### src/rtl/rom_loader.sv
// ROM download writer: packs ioctl bytes into 32-bit little-endian words, queues them
// in a small FIFO and writes each one to SDRAM over the req/ack handshake.
module rom_loader #(
    parameter int DEPTH = 4
) (
    input  logic        clk,
    input  logic        reset_n,
    input  logic        ioctl_download,
    input  logic        ioctl_wr,
    input  logic [24:0] ioctl_addr,
    input  logic [7:0]  ioctl_data,
    input  logic        sdram_ready,
    input  logic        sdram_ack,
    output logic        sdram_req,
    output logic        sdram_we,
    output logic [22:0] sdram_addr,
    output logic [31:0] sdram_din,
    output logic        busy,
    output logic        done,
    output logic        overflow
);

    localparam int AW = (DEPTH > 1) ? $clog2(DEPTH) : 1;
    localparam int EW = 23 + 32;

    typedef enum logic {
        ST_IDLE = 1'b0,
        ST_REQ  = 1'b1
    } state_t;

    // ---------------------------------------------------------------
    // Registers
    // ---------------------------------------------------------------
    logic            dl_reg;
    logic [31:0]     asm_data_reg,  asm_data_next;
    logic [3:0]      asm_mask_reg,  asm_mask_next;
    logic [22:0]     asm_addr_reg,  asm_addr_next;
    logic [EW-1:0]   fifo_mem [DEPTH];
    logic [AW-1:0]   wr_ptr_reg,    wr_ptr_next;
    logic [AW-1:0]   rd_ptr_reg,    rd_ptr_next;
    logic [AW:0]     count_reg,     count_next;
    state_t          state_reg,     state_next;
    logic [22:0]     sdram_addr_reg;
    logic [31:0]     sdram_din_reg;
    logic            overflow_reg,  overflow_next;
    logic            done_reg;

    // ---------------------------------------------------------------
    // Byte assembly
    // ---------------------------------------------------------------
    logic            accept;
    logic            dl_fall;
    logic            dl_rise;
    logic [22:0]     acc_wa;
    logic [1:0]      lane;
    logic            has_asm;
    logic            same_word;
    logic            addr_change;
    logic            flush;
    logic            complete;
    logic [31:0]     base_data;
    logic [3:0]      base_mask;
    logic [31:0]     merged_data;
    logic [3:0]      merged_mask;

    assign accept      = ioctl_wr & ioctl_download;
    assign dl_fall     = dl_reg & ~ioctl_download;
    assign dl_rise     = ~dl_reg & ioctl_download;
    assign acc_wa      = ioctl_addr[24:2];
    assign lane        = ioctl_addr[1:0];
    assign has_asm     = |asm_mask_reg;
    assign same_word   = has_asm && (acc_wa == asm_addr_reg);
    assign addr_change = accept & has_asm & ~same_word;
    assign flush       = dl_fall & has_asm;
    assign complete    = accept & (lane == 2'd3);

    // A byte for a different word starts from an all-zero assembly.
    assign base_data = same_word ? asm_data_reg : 32'd0;
    assign base_mask = same_word ? asm_mask_reg : 4'd0;

    generate
        for (genvar gi = 0; gi < 4; gi++) begin : g_lane
            assign merged_data[gi*8 +: 8] = (lane == 2'(gi)) ? ioctl_data : base_data[gi*8 +: 8];
            assign merged_mask[gi]        = (lane == 2'(gi)) | base_mask[gi];
        end
    endgenerate

    always_comb begin
        asm_data_next = asm_data_reg;
        asm_mask_next = asm_mask_reg;
        asm_addr_next = asm_addr_reg;
        if (accept) begin
            asm_addr_next = acc_wa;
            if (complete) begin
                asm_data_next = 32'd0;
                asm_mask_next = 4'd0;
            end else begin
                asm_data_next = merged_data;
                asm_mask_next = merged_mask;
            end
        end else if (flush) begin
            asm_data_next = 32'd0;
            asm_mask_next = 4'd0;
        end
    end

    // ---------------------------------------------------------------
    // FIFO push side: an address change on a lane-3 byte yields two words at once
    // ---------------------------------------------------------------
    logic            push_old;
    logic [1:0]      n_push;
    logic [EW-1:0]   entry0;
    logic [EW-1:0]   entry1;
    logic [AW+1:0]   space;
    logic            acc0;
    logic            acc1;
    logic [1:0]      n_acc;
    logic            drop;
    logic            pop;
    logic            latch;
    logic [EW-1:0]   head;

    assign push_old = flush | addr_change;
    assign n_push   = {1'b0, push_old} + {1'b0, complete};
    assign entry0   = push_old ? {asm_addr_reg, asm_data_reg} : {acc_wa, merged_data};
    assign entry1   = {acc_wa, merged_data};
    assign space    = (AW+2)'(DEPTH) - (AW+2)'(count_reg) + (AW+2)'(pop);
    assign acc0     = (n_push != 2'd0) && (space != '0);
    assign acc1     = (n_push == 2'd2) && (space >= (AW+2)'(2));
    assign n_acc    = {1'b0, acc0} + {1'b0, acc1};
    assign drop     = ((n_push != 2'd0) && !acc0) || ((n_push == 2'd2) && !acc1);
    assign head     = fifo_mem[rd_ptr_reg];

    always_ff @(posedge clk) begin
        if (acc0) fifo_mem[wr_ptr_reg] <= entry0;
        if (acc1) fifo_mem[wr_ptr_reg + AW'(1)] <= entry1;
    end

    always_comb begin
        wr_ptr_next   = wr_ptr_reg + AW'(n_acc);
        rd_ptr_next   = pop ? rd_ptr_reg + AW'(1) : rd_ptr_reg;
        count_next    = count_reg + (AW+1)'(n_acc) - (AW+1)'(pop);
        overflow_next = (overflow_reg & ~dl_rise) | drop;
    end

    // ---------------------------------------------------------------
    // Write FSM
    // ---------------------------------------------------------------
    always_ff @(posedge clk or negedge reset_n) begin
        if (!reset_n) begin
            state_reg <= ST_IDLE;
        end else begin
            state_reg <= state_next;
        end
    end

    always_comb begin
        state_next = state_reg;
        case (state_reg)
            ST_IDLE: if ((count_reg != '0) && sdram_ready) state_next = ST_REQ;
            ST_REQ:  if (sdram_ack) state_next = ST_IDLE;
            default: state_next = ST_IDLE;
        endcase
    end

    always_comb begin
        sdram_req = (state_reg == ST_REQ);
        sdram_we  = (state_reg == ST_REQ);
        latch     = (state_reg == ST_IDLE) && (state_next == ST_REQ);
        pop       = (state_reg == ST_REQ) && sdram_ack;
    end

    // ---------------------------------------------------------------
    // Status: busy and its registered falling-edge pulse line up on the same edge
    // ---------------------------------------------------------------
    logic busy_next;

    assign busy      = dl_reg | (count_reg != '0) | has_asm | (state_reg == ST_REQ);
    assign busy_next = ioctl_download | (count_next != '0) | (asm_mask_next != 4'd0)
                     | (state_next == ST_REQ);

    always_ff @(posedge clk or negedge reset_n) begin
        if (!reset_n) begin
            dl_reg         <= 1'b0;
            asm_data_reg   <= 32'd0;
            asm_mask_reg   <= 4'd0;
            asm_addr_reg   <= 23'd0;
            wr_ptr_reg     <= '0;
            rd_ptr_reg     <= '0;
            count_reg      <= '0;
            sdram_addr_reg <= 23'd0;
            sdram_din_reg  <= 32'd0;
            overflow_reg   <= 1'b0;
            done_reg       <= 1'b0;
        end else begin
            dl_reg         <= ioctl_download;
            asm_data_reg   <= asm_data_next;
            asm_mask_reg   <= asm_mask_next;
            asm_addr_reg   <= asm_addr_next;
            wr_ptr_reg     <= wr_ptr_next;
            rd_ptr_reg     <= rd_ptr_next;
            count_reg      <= count_next;
            overflow_reg   <= overflow_next;
            done_reg       <= busy & ~busy_next;
            if (latch) begin
                sdram_addr_reg <= head[EW-1:32];
                sdram_din_reg  <= head[31:0];
            end
        end
    end

    assign sdram_addr = sdram_addr_reg;
    assign sdram_din  = sdram_din_reg;
    assign overflow   = overflow_reg;
    assign done       = done_reg;

endmodule

### config.mk
export PLATFORM = asap7
export DESIGN_NAME = rom_loader
export DESIGN_NICKNAME = d
export VERILOG_FILES = /design/src/rtl/rom_loader.sv
export SDC_FILE = /design/constraint.sdc
export NUM_CORES = 1
export LEC_CHECK = 0
export BUFFER_PORTS_ARGS = -buffer_cell BUFx2_ASAP7_75t_R
export CORE_AREA = 1 1 31.8 25.8
export CORNER = BC
export CTS_BUF_LIST = BUFx8_ASAP7_75t_R
export CTS_CLUSTER_SIZE = 30
export DETAILED_ROUTE_END_ITERATION = 8
export DIE_AREA = 0 0 32.8 26.8
export HOLD_SLACK_MARGIN = 6.0
export PLACE_DENSITY = 0.63
export SLEW_MARGIN = 0
export SYNTH_ARGS = -nofsm -noshare
export SYNTH_HDL_FRONTEND = slang
export SYNTH_SLANG_ARGS = --single-unit
### constraint.sdc
# times in ps, capacitances in fF
create_clock -name clk -period 690 [get_ports clk]
set_input_delay 103.5 -clock clk [delete_from_list [all_inputs] [get_ports clk]]
set_output_delay 103.5 -clock clk [all_outputs]
set_load 2 [all_outputs]
# After elaboration in Yosys (flattened, before gate mapping)

Memory sizes are Yosys's and may differ from the RTL's. A register that Yosys moved wholly into a read port is not among the register bits.
Cells that the tools add are included.
Widths: inputs -> output; s select.

Add/sub/neg operators: 9
Magnitude comparators: 1
Equality and inequality tests: 5
Muxes and demuxes: 20
Bitwise logic cells: 27
Reductions and logical operators: 20

Operators with widths:

| operator            | count |
|---|---|
| $mux 32             | 4 |
| $mux 55             | 1 |
| $mux 8              | 4 |
| $eq 23x23->1        | 1 |
| $mux 4              | 4 |
| $or 1x1->1          | 12 |
| $and 1x1->1         | 9 |
| $logic_and 1x1->1   | 8 |
| $reduce_bool 4->1   | 2 |
| $eq 2x2->1 const B  | 3 |
| $mux 1              | 6 |
| $not 1->1           | 6 |
| $reduce_bool 3->1   | 2 |
| $add 1x1->2         | 2 |
| $add 2x1->2 const B | 2 |
| $add 4x1->4         | 1 |
| $ge 4x2->1 const B  | 1 |
| $reduce_bool 2->1   | 2 |
| $reduce_or 4->1     | 1 |
| $sub 3x3->4 const A | 1 |
| $add 3x2->3         | 1 |
| $logic_not 1->1     | 3 |
| $sub 3x1->3         | 1 |
| $add 2x2->2         | 1 |
| other kinds (4)     | 4 |

Flip-flop bits (word level): 70
Bits in writable memories: 220
Input port bits: 39
Output and inout port bits: 60
Word-level logic and storage cells: 93
Memories: 1

Memories:

| name     | words | bits a word | rd ports | clocked after Yosys merged registers in | write ports | RTL line | RTL |
|---|---|---|---|---|---|---|---|
| fifo_mem | 4     | 55          | 1        | 1                                       | 2           | 38       | `logic [EW-1:0] fifo_mem [DEPTH];` |

# Longest topological paths before layout

Gate-level depths: netlist (run 1).

Word-level depth: 17
Depth in mapped cells: 15
Mapped depth without buffers: 11

# Least setup slack after synthesis (run 1)

No wires, ideal clock.

Path type: in2reg
Start point: in ioctl_addr[3]
End point: reg done_reg, in the netlist done
Setup time: 14.9 ps
Arrival time: 402.1 ps
Setup slack: 272.9 ps
Stages on the path: 15
Path buffers: 4
Path through: BUFx2 > XNOR2x1 > OR4x1 > OR4x1 > BUFx3 > OA211x2 > BUFx6f > OA21x2 > OR2x2 > BUFx2 > AOI21x1 > FAx1 > XNOR2x2 > XOR2x2 > AND4x1

Longest elaborated chain between the ends: 17
Elaborated cells between the ends (all ways): 27
Those cells by class: add/sub (4); eq/ne (2); mux (3); bitwise (12); reduce/logical (6)

Ends and longest elaborated chain:

| element                                                | RTL line | RTL |
|---|---|---|
| from (decl)                                            | 10       | `input logic [24:0] ioctl_addr,` |
| $eq 23x23->1 *                                         | 72       | `assign same_word = has_asm && (acc_wa == asm_addr_reg);` |
| $logic_and 1x1->1 *                                    | 72       |  |
| $not 1->1                                              | 73       | `assign addr_change = accept & has_asm & ~same_word;` |
| $and 1x1->1                                            | 73       |  |
| $or 1x1->1                                             | 123      | `assign push_old = flush \| addr_change;` |
| $add 1x1->2                                            | 124      | `assign n_push = {1'b0, push_old} + {1'b0, complete};` |
| $eq 2x2->1 / $reduce_bool 2->1 (equally long branches) | 129, 128 |  |
| $logic_and 1x1->1 (on tied branches)                   | 129, 128 |  |
| $add 1x1->2                                            | 130      | `assign n_acc = {1'b0, acc0} + {1'b0, acc1};` |
| $add 3x2->3                                            | 142      | `count_next = count_reg + (AW+1)'(n_acc) - (AW+1)'(pop);` |
| $sub 3x1->3                                            | 142      |  |
| $reduce_bool 3->1                                      | 179      | `assign busy_next = ioctl_download \| (count_next != '0) \| (asm_mask_next != 4'd0)` |
| $or 1x1->1                                             | 179      |  |
| $or 1x1->1 *                                           | 179      |  |
| $or 1x1->1 *                                           | 180      | `\| (state_next == ST_REQ);` |
| $not 1->1 *                                            | 204      | `done_reg <= busy & ~busy_next;` |
| $and 1x1->1 *                                          | 204      |  |
| to (signal assigned)                                   | 204      |  |
| to (decl)                                              | 46       | `logic done_reg;` |

Every way passes the cells marked *; elsewhere a longest branch is shown, timed or not.
A chain may end at the register's enable or synchronous reset.

==> summary.txt, run 1 <==
==================================================================================================
Outcome                                                                               finished, final reports clean
Launching point of the worst reg2reg path                                             asm_addr_reg[12]$_DFFE_PN0P_
Max capacitance violation total                                                                  0
Number of cells on the worst reg-to-reg path                                                     6
Power density normalized to cell area                                                 13,300 mW/mm²
Deepest level of the CTS H-tree                                                                  2
Hold Path Depth                                                                                  1
Summed instance area of the synthesized netlist                                            262 µm²
Compound-gate portion of the synthesized area                                                30.6%
# port buffers                                                                                  98
Clock buffers created by TritonCTS                                                              42
Data required time of the critical path                                                     740 ps
Final TNS setup                                                                               0 ps
Slew margin rel.                                                                             20.8%
Total routed wire length on the M2 layer                                                   2640 µm
Total routing resource utilization after global routing                                      8.55%
Total number of placement rows                                                                  91
Average vias per placed instance                                                              8.22
Fin. Hold Viols                                                                                  0
Main combinational cell family by area after synthesis                                compound AO/OA/AOI/OAI gates
# nets final                                                                                 2,057
Total number of yosys warnings                                                                   1
Tmin final                                                                                  485 ps
DRT Wirelength                                                                             6430 µm
Height of the die                                                                          26.8 µm
Cell with the largest stage delay on the worst path                                         AO32x2
M3 Wirelength                                                                              2850 µm
Worst-Margin Slew                                                                           253 ps
Internal power                                                                           0.00243 W
Max reg flops                                                                                  220
Area growth from synthesis to layout                                                         6.15%
Net Sw Frac                                                                                  34.6%
Routed wirelength normalized by instance count                                             2.82 µm
Category of the worst setup path launch point                                         primary input
Starting DRC count in detailed routing                                                         644
Fraction of the mapped netlist area in simple logic gates                                    14.1%
Endpoint kind of the worst setup timing path                                                  flop
Number of iterations in the first detailed-routing pass                                          4
Area of placed instances                                                                   268 µm²
Total number of vias                                                                        18,744
IO Count                                                                                        99
Post-CTS Resized                                                                                 0
Placed wire-length estimate                                                                4030 µm
Worst-skew pair later-pin latency                                                            66 ps
Clock transition time at the flip-flop clock pins of the worst setup and hold paths          11 ps
Initial core utilization                                                                     34.8%
Post-CTS Setup Bufs                                                                              0
Register bit count reported by yosys                                                           345
Number of global-route vias before repair                                                   16,303
Largest vdd supply drop                                                                    3.47 mV
Worst slack after detailed placement                                                        148 ps
Worst setup slack for register-to-register paths                                            233 ps
Destination of the worst hold path                                                    fifo_mem[3][22]$_DFFE_PP_
Power share of the sequential group                                                          41.0%
Category of the critical setup timing path                                               in -> reg
Lkg Pwr                                                                                     147 nW
Part of the cycle the worst path needs                                                       70.3%
Fraction of final layout cells sized beyond drive strength 1                                 23.7%
Crit-path max FO                                                                                51
Sequential share of the synthesized area                                                     42.5%
Arr. time, crit path                                                                        535 ps
Maximum single-stage delay on the critical path                                              93 ps
Pin count of the biggest net entering global routing                                           108
Number of routed nets with antenna violations                                                    0
Logic pwr share                                                                              42.2%
Post-route DRC violation count                                                                   0
Gpl congestion                                                                               0.574
Post-layout worst setup margin                                                              205 ps
Count of cell types in the netlist                                                              39
Switching Power                                                                          0.00128 W
Clock tree from TritonCTS                                                                     done
Avg Synthesized Cell Area                                                                0.137 µm²
Die ar.                                                                                    879 µm²
Antenna diodes                                                                                   0
Startpoint of the most critical hold path                                             fifo_mem[3][22]$_DFFE_PP_
Final setup violation count                                                                      0
CTS root buffer                                                                              BUFx8
Adder and majority cell fraction of the synthesized area                                   0.0778%
Synthesized instance count                                                                   1,921
Detailed-routed wire length on M4                                                           711 µm
Wire length of the first global-routing pass                                               9540 µm
Die extent in x                                                                            32.8 µm
End of the worst register-to-register path                                            fifo_mem[0][37]$_DFFE_PP_
Xor-xnor portion of the synthesized cell area                                                2.57%
Core Footprint                                                                             755 µm²
Part of the total power dissipated in the clock network                                      16.9%
Tightest Hold Check Type                                                                reg -> reg
Maximum root-to-sink buffer count                                                                3
Worst Hold Margin                                                                          35.8 ps
Number of clock sinks seen by CTS                                                              345
Cts-stage hold buffer count                                                                      0
Post-route design area                                                                     279 µm²
Worst Clk Skew                                                                             4.43 ps
Max-slew violation total from the final report                                                   0
Setup repair after global routing missed its margin                                             no
Overflow left after global routing                                                               0
Cells along the critical path                                                         BUFx2, NAND2x2, AOI21x1, OR2x2, OA211x2, AO32x2, BUFx3, OAI22x1
Max Freq                                                                                  2060 MHz
==================================================================================================
per-stage QoR:
step,cells,util (%),power [W]
3_5_place_dp,2201,35.5,0.00309
5_1_grt,2279,36.9,0.00383
4_1_cts,2279,36.9,0.00371
3_3_place_gp,2201,35.5,0.00307
6_report,2279,36.9,0.00371
2_1_floorplan,2045,-,0.00287
logic make-up after synthesis:
family | count (synthesis)
AOI/OAI and AO/OA | 673
other | 1
adders and majority gates | 1
xor gates and xnor gates | 41
DFF | 345
buffers and inverters | 446
and+or+nand+nor | 414
metal layers:
metal	track usage, %	part of all wire, %
M7	0	0
M6	0	0
M5	2.13	3.5
M4	2.51	11
M3	15.6	44
M2	21.9	41
critical path, delay by kind of cell:
family | cells | cell delay, ps
AO/OA/AOI/OAI | 4 | 213
buffers and inverters | 2 | 84
AND/OR/NAND/NOR | 2 | 97
power by group through the flow:
| stage | Combinational [W] | Clock (W) | Sequential [W] |
|---|---|---|---|
| 4_1_cts | 0.00156 | 0.000630 | 0.00152 |
| 6_report | 0.00156 | 0.000625 | 0.00152 |
| 3_3_place_gp | 0.00154 | 0 | 0.00154 |
| 3_5_place_dp | 0.00155 | 0 | 0.00154 |
| 5_1_grt | 0.00164 | 0.000654 | 0.00154 |
| 2_1_floorplan | 0.00136 | 0 | 0.00152 |
worst max path at each step:
stage / slack (ps) / to / from / cells past startpoint
after floorplan: 273 / done$_DFF_PN0_ / ioctl_addr[3] / 15
after global placement: 155 / fifo_mem[3][47]$_DFFE_PP_ / ioctl_download / 8
after detailed placement: 148 / fifo_mem[3][54]$_DFFE_PP_ / ioctl_download / 9
after CTS: 222 / fifo_mem[3][2]$_DFFE_PP_ / ioctl_download / 8
after global routing: 201 / fifo_mem[3][4]$_DFFE_PP_ / ioctl_download / 8
final: 205 / fifo_mem[3][2]$_DFFE_PP_ / ioctl_download / 8
layout make-up:
class	instances	area (µm²)
multi-input combinational	1129	124
clock buffer	51	8.92
sequential	345	112
inverter	259	11.3
clock inverter	27	1.34
tap	228	6.65
fill	3493	476
timing repair buffer	115	8.94
tie	125	5.47
cells in the final DEF (no fill, tap or decap), types with 4 or more instances in the layout:
master	Yosys	layout
BUFx6f	6	5
AOI22x1	32	32
AND4x1	10	10
BUFx2	134	97
AOI21x1	74	74
TIEHIx1	1	125
NOR2x1	108	108
XNOR2x2	16	16
BUFx3	43	13
AND2x2	27	27
OR2x2	9	9
INVx1	259	280
AND3x1	29	29
OR3x1	84	84
NAND2x1	127	127
OR4x1	12	12
XOR2x2	14	14
XNOR2x1	11	11
OAI22x1	97	97
OAI21x1	27	27
AOI221x1	6	6
AO32x1	37	34
AO221x1	50	50
DFFHQNx1	220	220
BUFx8	0	51
AO21x1	105	105
OA211x2	182	182
OA21x2	59	59
DFFASRHQNx1	125	125
INVx2	0	4
synth_stat cells:
library cell / count / area [µm²]
OA21x2: 59 / 6.02
OR2x2: 9 / 0.787
AO222x2: 1 / 0.175
NAND2x2: 2 / 0.292
BUFx6f: 6 / 0.875
AO32x1: 37 / 4.32
AND3x1: 29 / 2.54
BUFx2: 134 / 9.77
OAI22x1: 97 / 14.1
AOI221x1: 6 / 1.22
OA211x2: 182 / 21.2
AOI21x1: 74 / 8.63
TIEHIx1: 1 / 0.0437
OAI21x1: 27 / 3.15
AND4x1: 10 / 1.02
AO22x1: 2 / 0.262
NAND2x1: 127 / 11.1
OR3x1: 84 / 7.35
AOI22x1: 32 / 4.67
FAx1: 1 / 0.204
XNOR2x2: 16 / 2.57
AO21x1: 105 / 9.19
XOR2x2: 14 / 2.25
OA22x2: 1 / 0.146
NOR3x1: 2 / 0.321
INVx1: 259 / 11.3
BUFx3: 43 / 3.76
BUFx4f: 2 / 0.233
OR4x1: 12 / 1.22
NOR2x1: 108 / 9.45
DFFHQNx1: 220 / 64.2
AO221x1: 50 / 7.29
OR5x1: 1 / 0.117
AND2x2: 27 / 2.36
DFFASRHQNx1: 125 / 47.4
AND2x4: 1 / 0.146
NAND3x1: 2 / 0.321
BUFx12f: 2 / 0.525
XNOR2x1: 11 / 1.92
(Power assumes the default switching activity.)
==> run 2, diff against run 1 <==
PLACE_DENSITY = 0.65   (was 0.63)
clock period = 388 ps   (was 690 ps; I/O delays follow)
==> summary.txt, run 2 (same netlist as run 1, synthesis figures left out) <==
==================================================================================================
Final TNS setup                                                                               0 ps
Number of cells on the worst reg-to-reg path                                                     9
Antenna diodes                                                                                   0
# port buffers                                                                                  98
Clock tree from TritonCTS                                                                     done
Category of the critical setup timing path                                              reg -> reg
Endpoint kind of the worst setup timing path                                                  flop
Pin count of the biggest net entering global routing                                            59
Gpl congestion                                                                               0.576
Core Footprint                                                                             755 µm²
Wire length of the first global-routing pass                                               9930 µm
Height of the die                                                                          26.8 µm
Setup repair after global routing missed its margin                                             no
Data required time of the critical path                                                     439 ps
Total number of vias                                                                        19,393
Total routing resource utilization after global routing                                      8.91%
Worst-Margin Slew                                                                           167 ps
Maximum root-to-sink buffer count                                                                3
Placed wire-length estimate                                                                4380 µm
Worst-skew pair later-pin latency                                                            66 ps
Slew margin rel.                                                                             47.9%
Max capacitance violation total                                                                  0
Routed wirelength normalized by instance count                                             2.88 µm
Post-layout worst setup margin                                                             43.7 ps
Worst slack after detailed placement                                                       32.3 ps
Arr. time, crit path                                                                        396 ps
Initial core utilization                                                                     34.8%
Max Freq                                                                                  2900 MHz
Starting DRC count in detailed routing                                                         574
Register area                                                                              112 µm²
DRT Wirelength                                                                             6690 µm
Number of iterations in the first detailed-routing pass                                          4
Worst setup slack for register-to-register paths                                             44 ps
Max-slew violation total from the final report                                                   0
Max reg flops                                                                                  220
Number of routed nets with antenna violations                                                    0
Clock buffers created by TritonCTS                                                              41
CTS root buffer                                                                              BUFx8
Commonest non-fill, non-tap cells in the layout                                       INVx1, DFFHQNx1, OA211x2
Largest vdd supply drop                                                                    5.76 mV
# nets final                                                                                 2,103
Footprint of the multi-input gates                                                         124 µm²
Tightest Hold Check Type                                                               in -> async
Fraction of final layout cells sized beyond drive strength 1                                 25.8%
Number of inserted filler cells in the final layout                                          3,514
Deepest level of the CTS H-tree                                                                  2
Tmin final                                                                                  344 ps
Lkg Pwr                                                                                     154 nW
Worst Clk Skew                                                                             5.10 ps
Total number of placement rows                                                                  91
Final setup violation count                                                                      0
Number of global-route vias before repair                                                   16,687
Most common cell after layout, fill and taps aside                                           INVx1
M3 Wirelength                                                                              2990 µm
Launching point of the worst reg2reg path                                             asm_mask_reg[0]$_DFF_PN0_
Total routed wire length on the M2 layer                                                   2630 µm
Post-route DRC violation count                                                                   0
Die extent in x                                                                            32.8 µm
Util after Layout                                                                            37.6%
Part of the cycle the worst path needs                                                       88.7%
Power density normalized to cell area                                                 23,400 mW/mm²
IO Count                                                                                        99
Crit-path max FO                                                                                33
Clock transition time at the flip-flop clock pins of the worst setup and hold paths          12 ps
Fin. Hold Viols                                                                                  0
End of the worst register-to-register path                                            fifo_mem[3][19]$_DFFE_PP_
Detailed-routed wire length on M4                                                           846 µm
Die ar.                                                                                    879 µm²
Average vias per placed instance                                                              8.35
Overflow left after global routing                                                               0
Number of clock sinks seen by CTS                                                              345
Category of the worst setup path launch point                                                 flop
Area growth from synthesis to layout                                                         8.18%
Outcome                                                                               finished, final reports clean
==================================================================================================
-- run 2: how the worst max path moves through the flow --
stage,end,cells past startpoint,slack (ps),startpoint
floorplan,done$_DFF_PN0_,15,16,ioctl_addr[3]
global placement,done$_DFF_PN0_,12,29,ioctl_addr[18]
detailed placement,done$_DFF_PN0_,12,32,ioctl_addr[18]
CTS,fifo_mem[3][18]$_DFFE_PP_,9,54,asm_mask_reg[0]$_DFF_PN0_
global route,fifo_mem[3][18]$_DFFE_PP_,9,40,asm_mask_reg[0]$_DFF_PN0_
finish,fifo_mem[3][19]$_DFFE_PP_,9,44,asm_mask_reg[0]$_DFF_PN0_
-- run 2: area by class of cell --
| class | count | share of cell area [%] |
|---|---|---|
| multi-input combinational | 1129 | 43.8 |
| sequential | 345 | 39.3 |
| timing repair buffer | 162 | 4.92 |
| inverter | 259 | 3.99 |
| clock buffer | 54 | 3.33 |
| tap | 228 | 2.34 |
| tie | 125 | 1.93 |
| clock inverter | 21 | 0.385 |
-- run 2: repair_timing --
item / in CTS / in global routing
hold buffers: 1 / 0
setup buffers: 0 / 0
gates resized for setup: 0 / 0
hold endpoints to repair: 1 / 0
-- run 2: stage by stage --
stage / instances / area [µm²] / hold slack [ps] / power [W]
2_1_floorplan: 2045 / 268 / 34.6 / 0.00510
3_3_place_gp: 2247 / 273 / 35.6 / 0.00550
3_5_place_dp: 2247 / 273 / 35.4 / 0.00553
4_1_cts: 2323 / 284 / 9.32 / 0.00665
5_1_grt: 2323 / 284 / 7.42 / 0.00687
6_report: 2323 / 284 / 11.8 / 0.00664
-- run 2: where the power goes --
part / internal (W) / total [W] / switching [W] / leakage, nW
registers: 0.00231 / 0.00271 / 0.000403 / 48.9
logic: 0.00139 / 0.00279 / 0.00140 / 96.0
clock network: 0.000640 / 0.00114 / 0.000501 / 8.76
-- run 2: metal layers --
layer	vias up	part of all wire, %	global-route usage, %
M1	6825	-	-
M2	10914	39	22.8
M3	1471	45	16.3
M4	183	13	2.54
M5	0	3.2	2.17
M6	0	0	0
M7	-	0	0
-- run 2: critical path, cell delays in order (launching register included) --
cell and delay, ps:
DFFASRHQNx1 49, AND4x1 48, NOR2x1 23, OR4x1 27
OA211x2 24, BUFx3 23, AO32x2 43, BUFx6f 30
BUFx3 32, OAI22x1 12
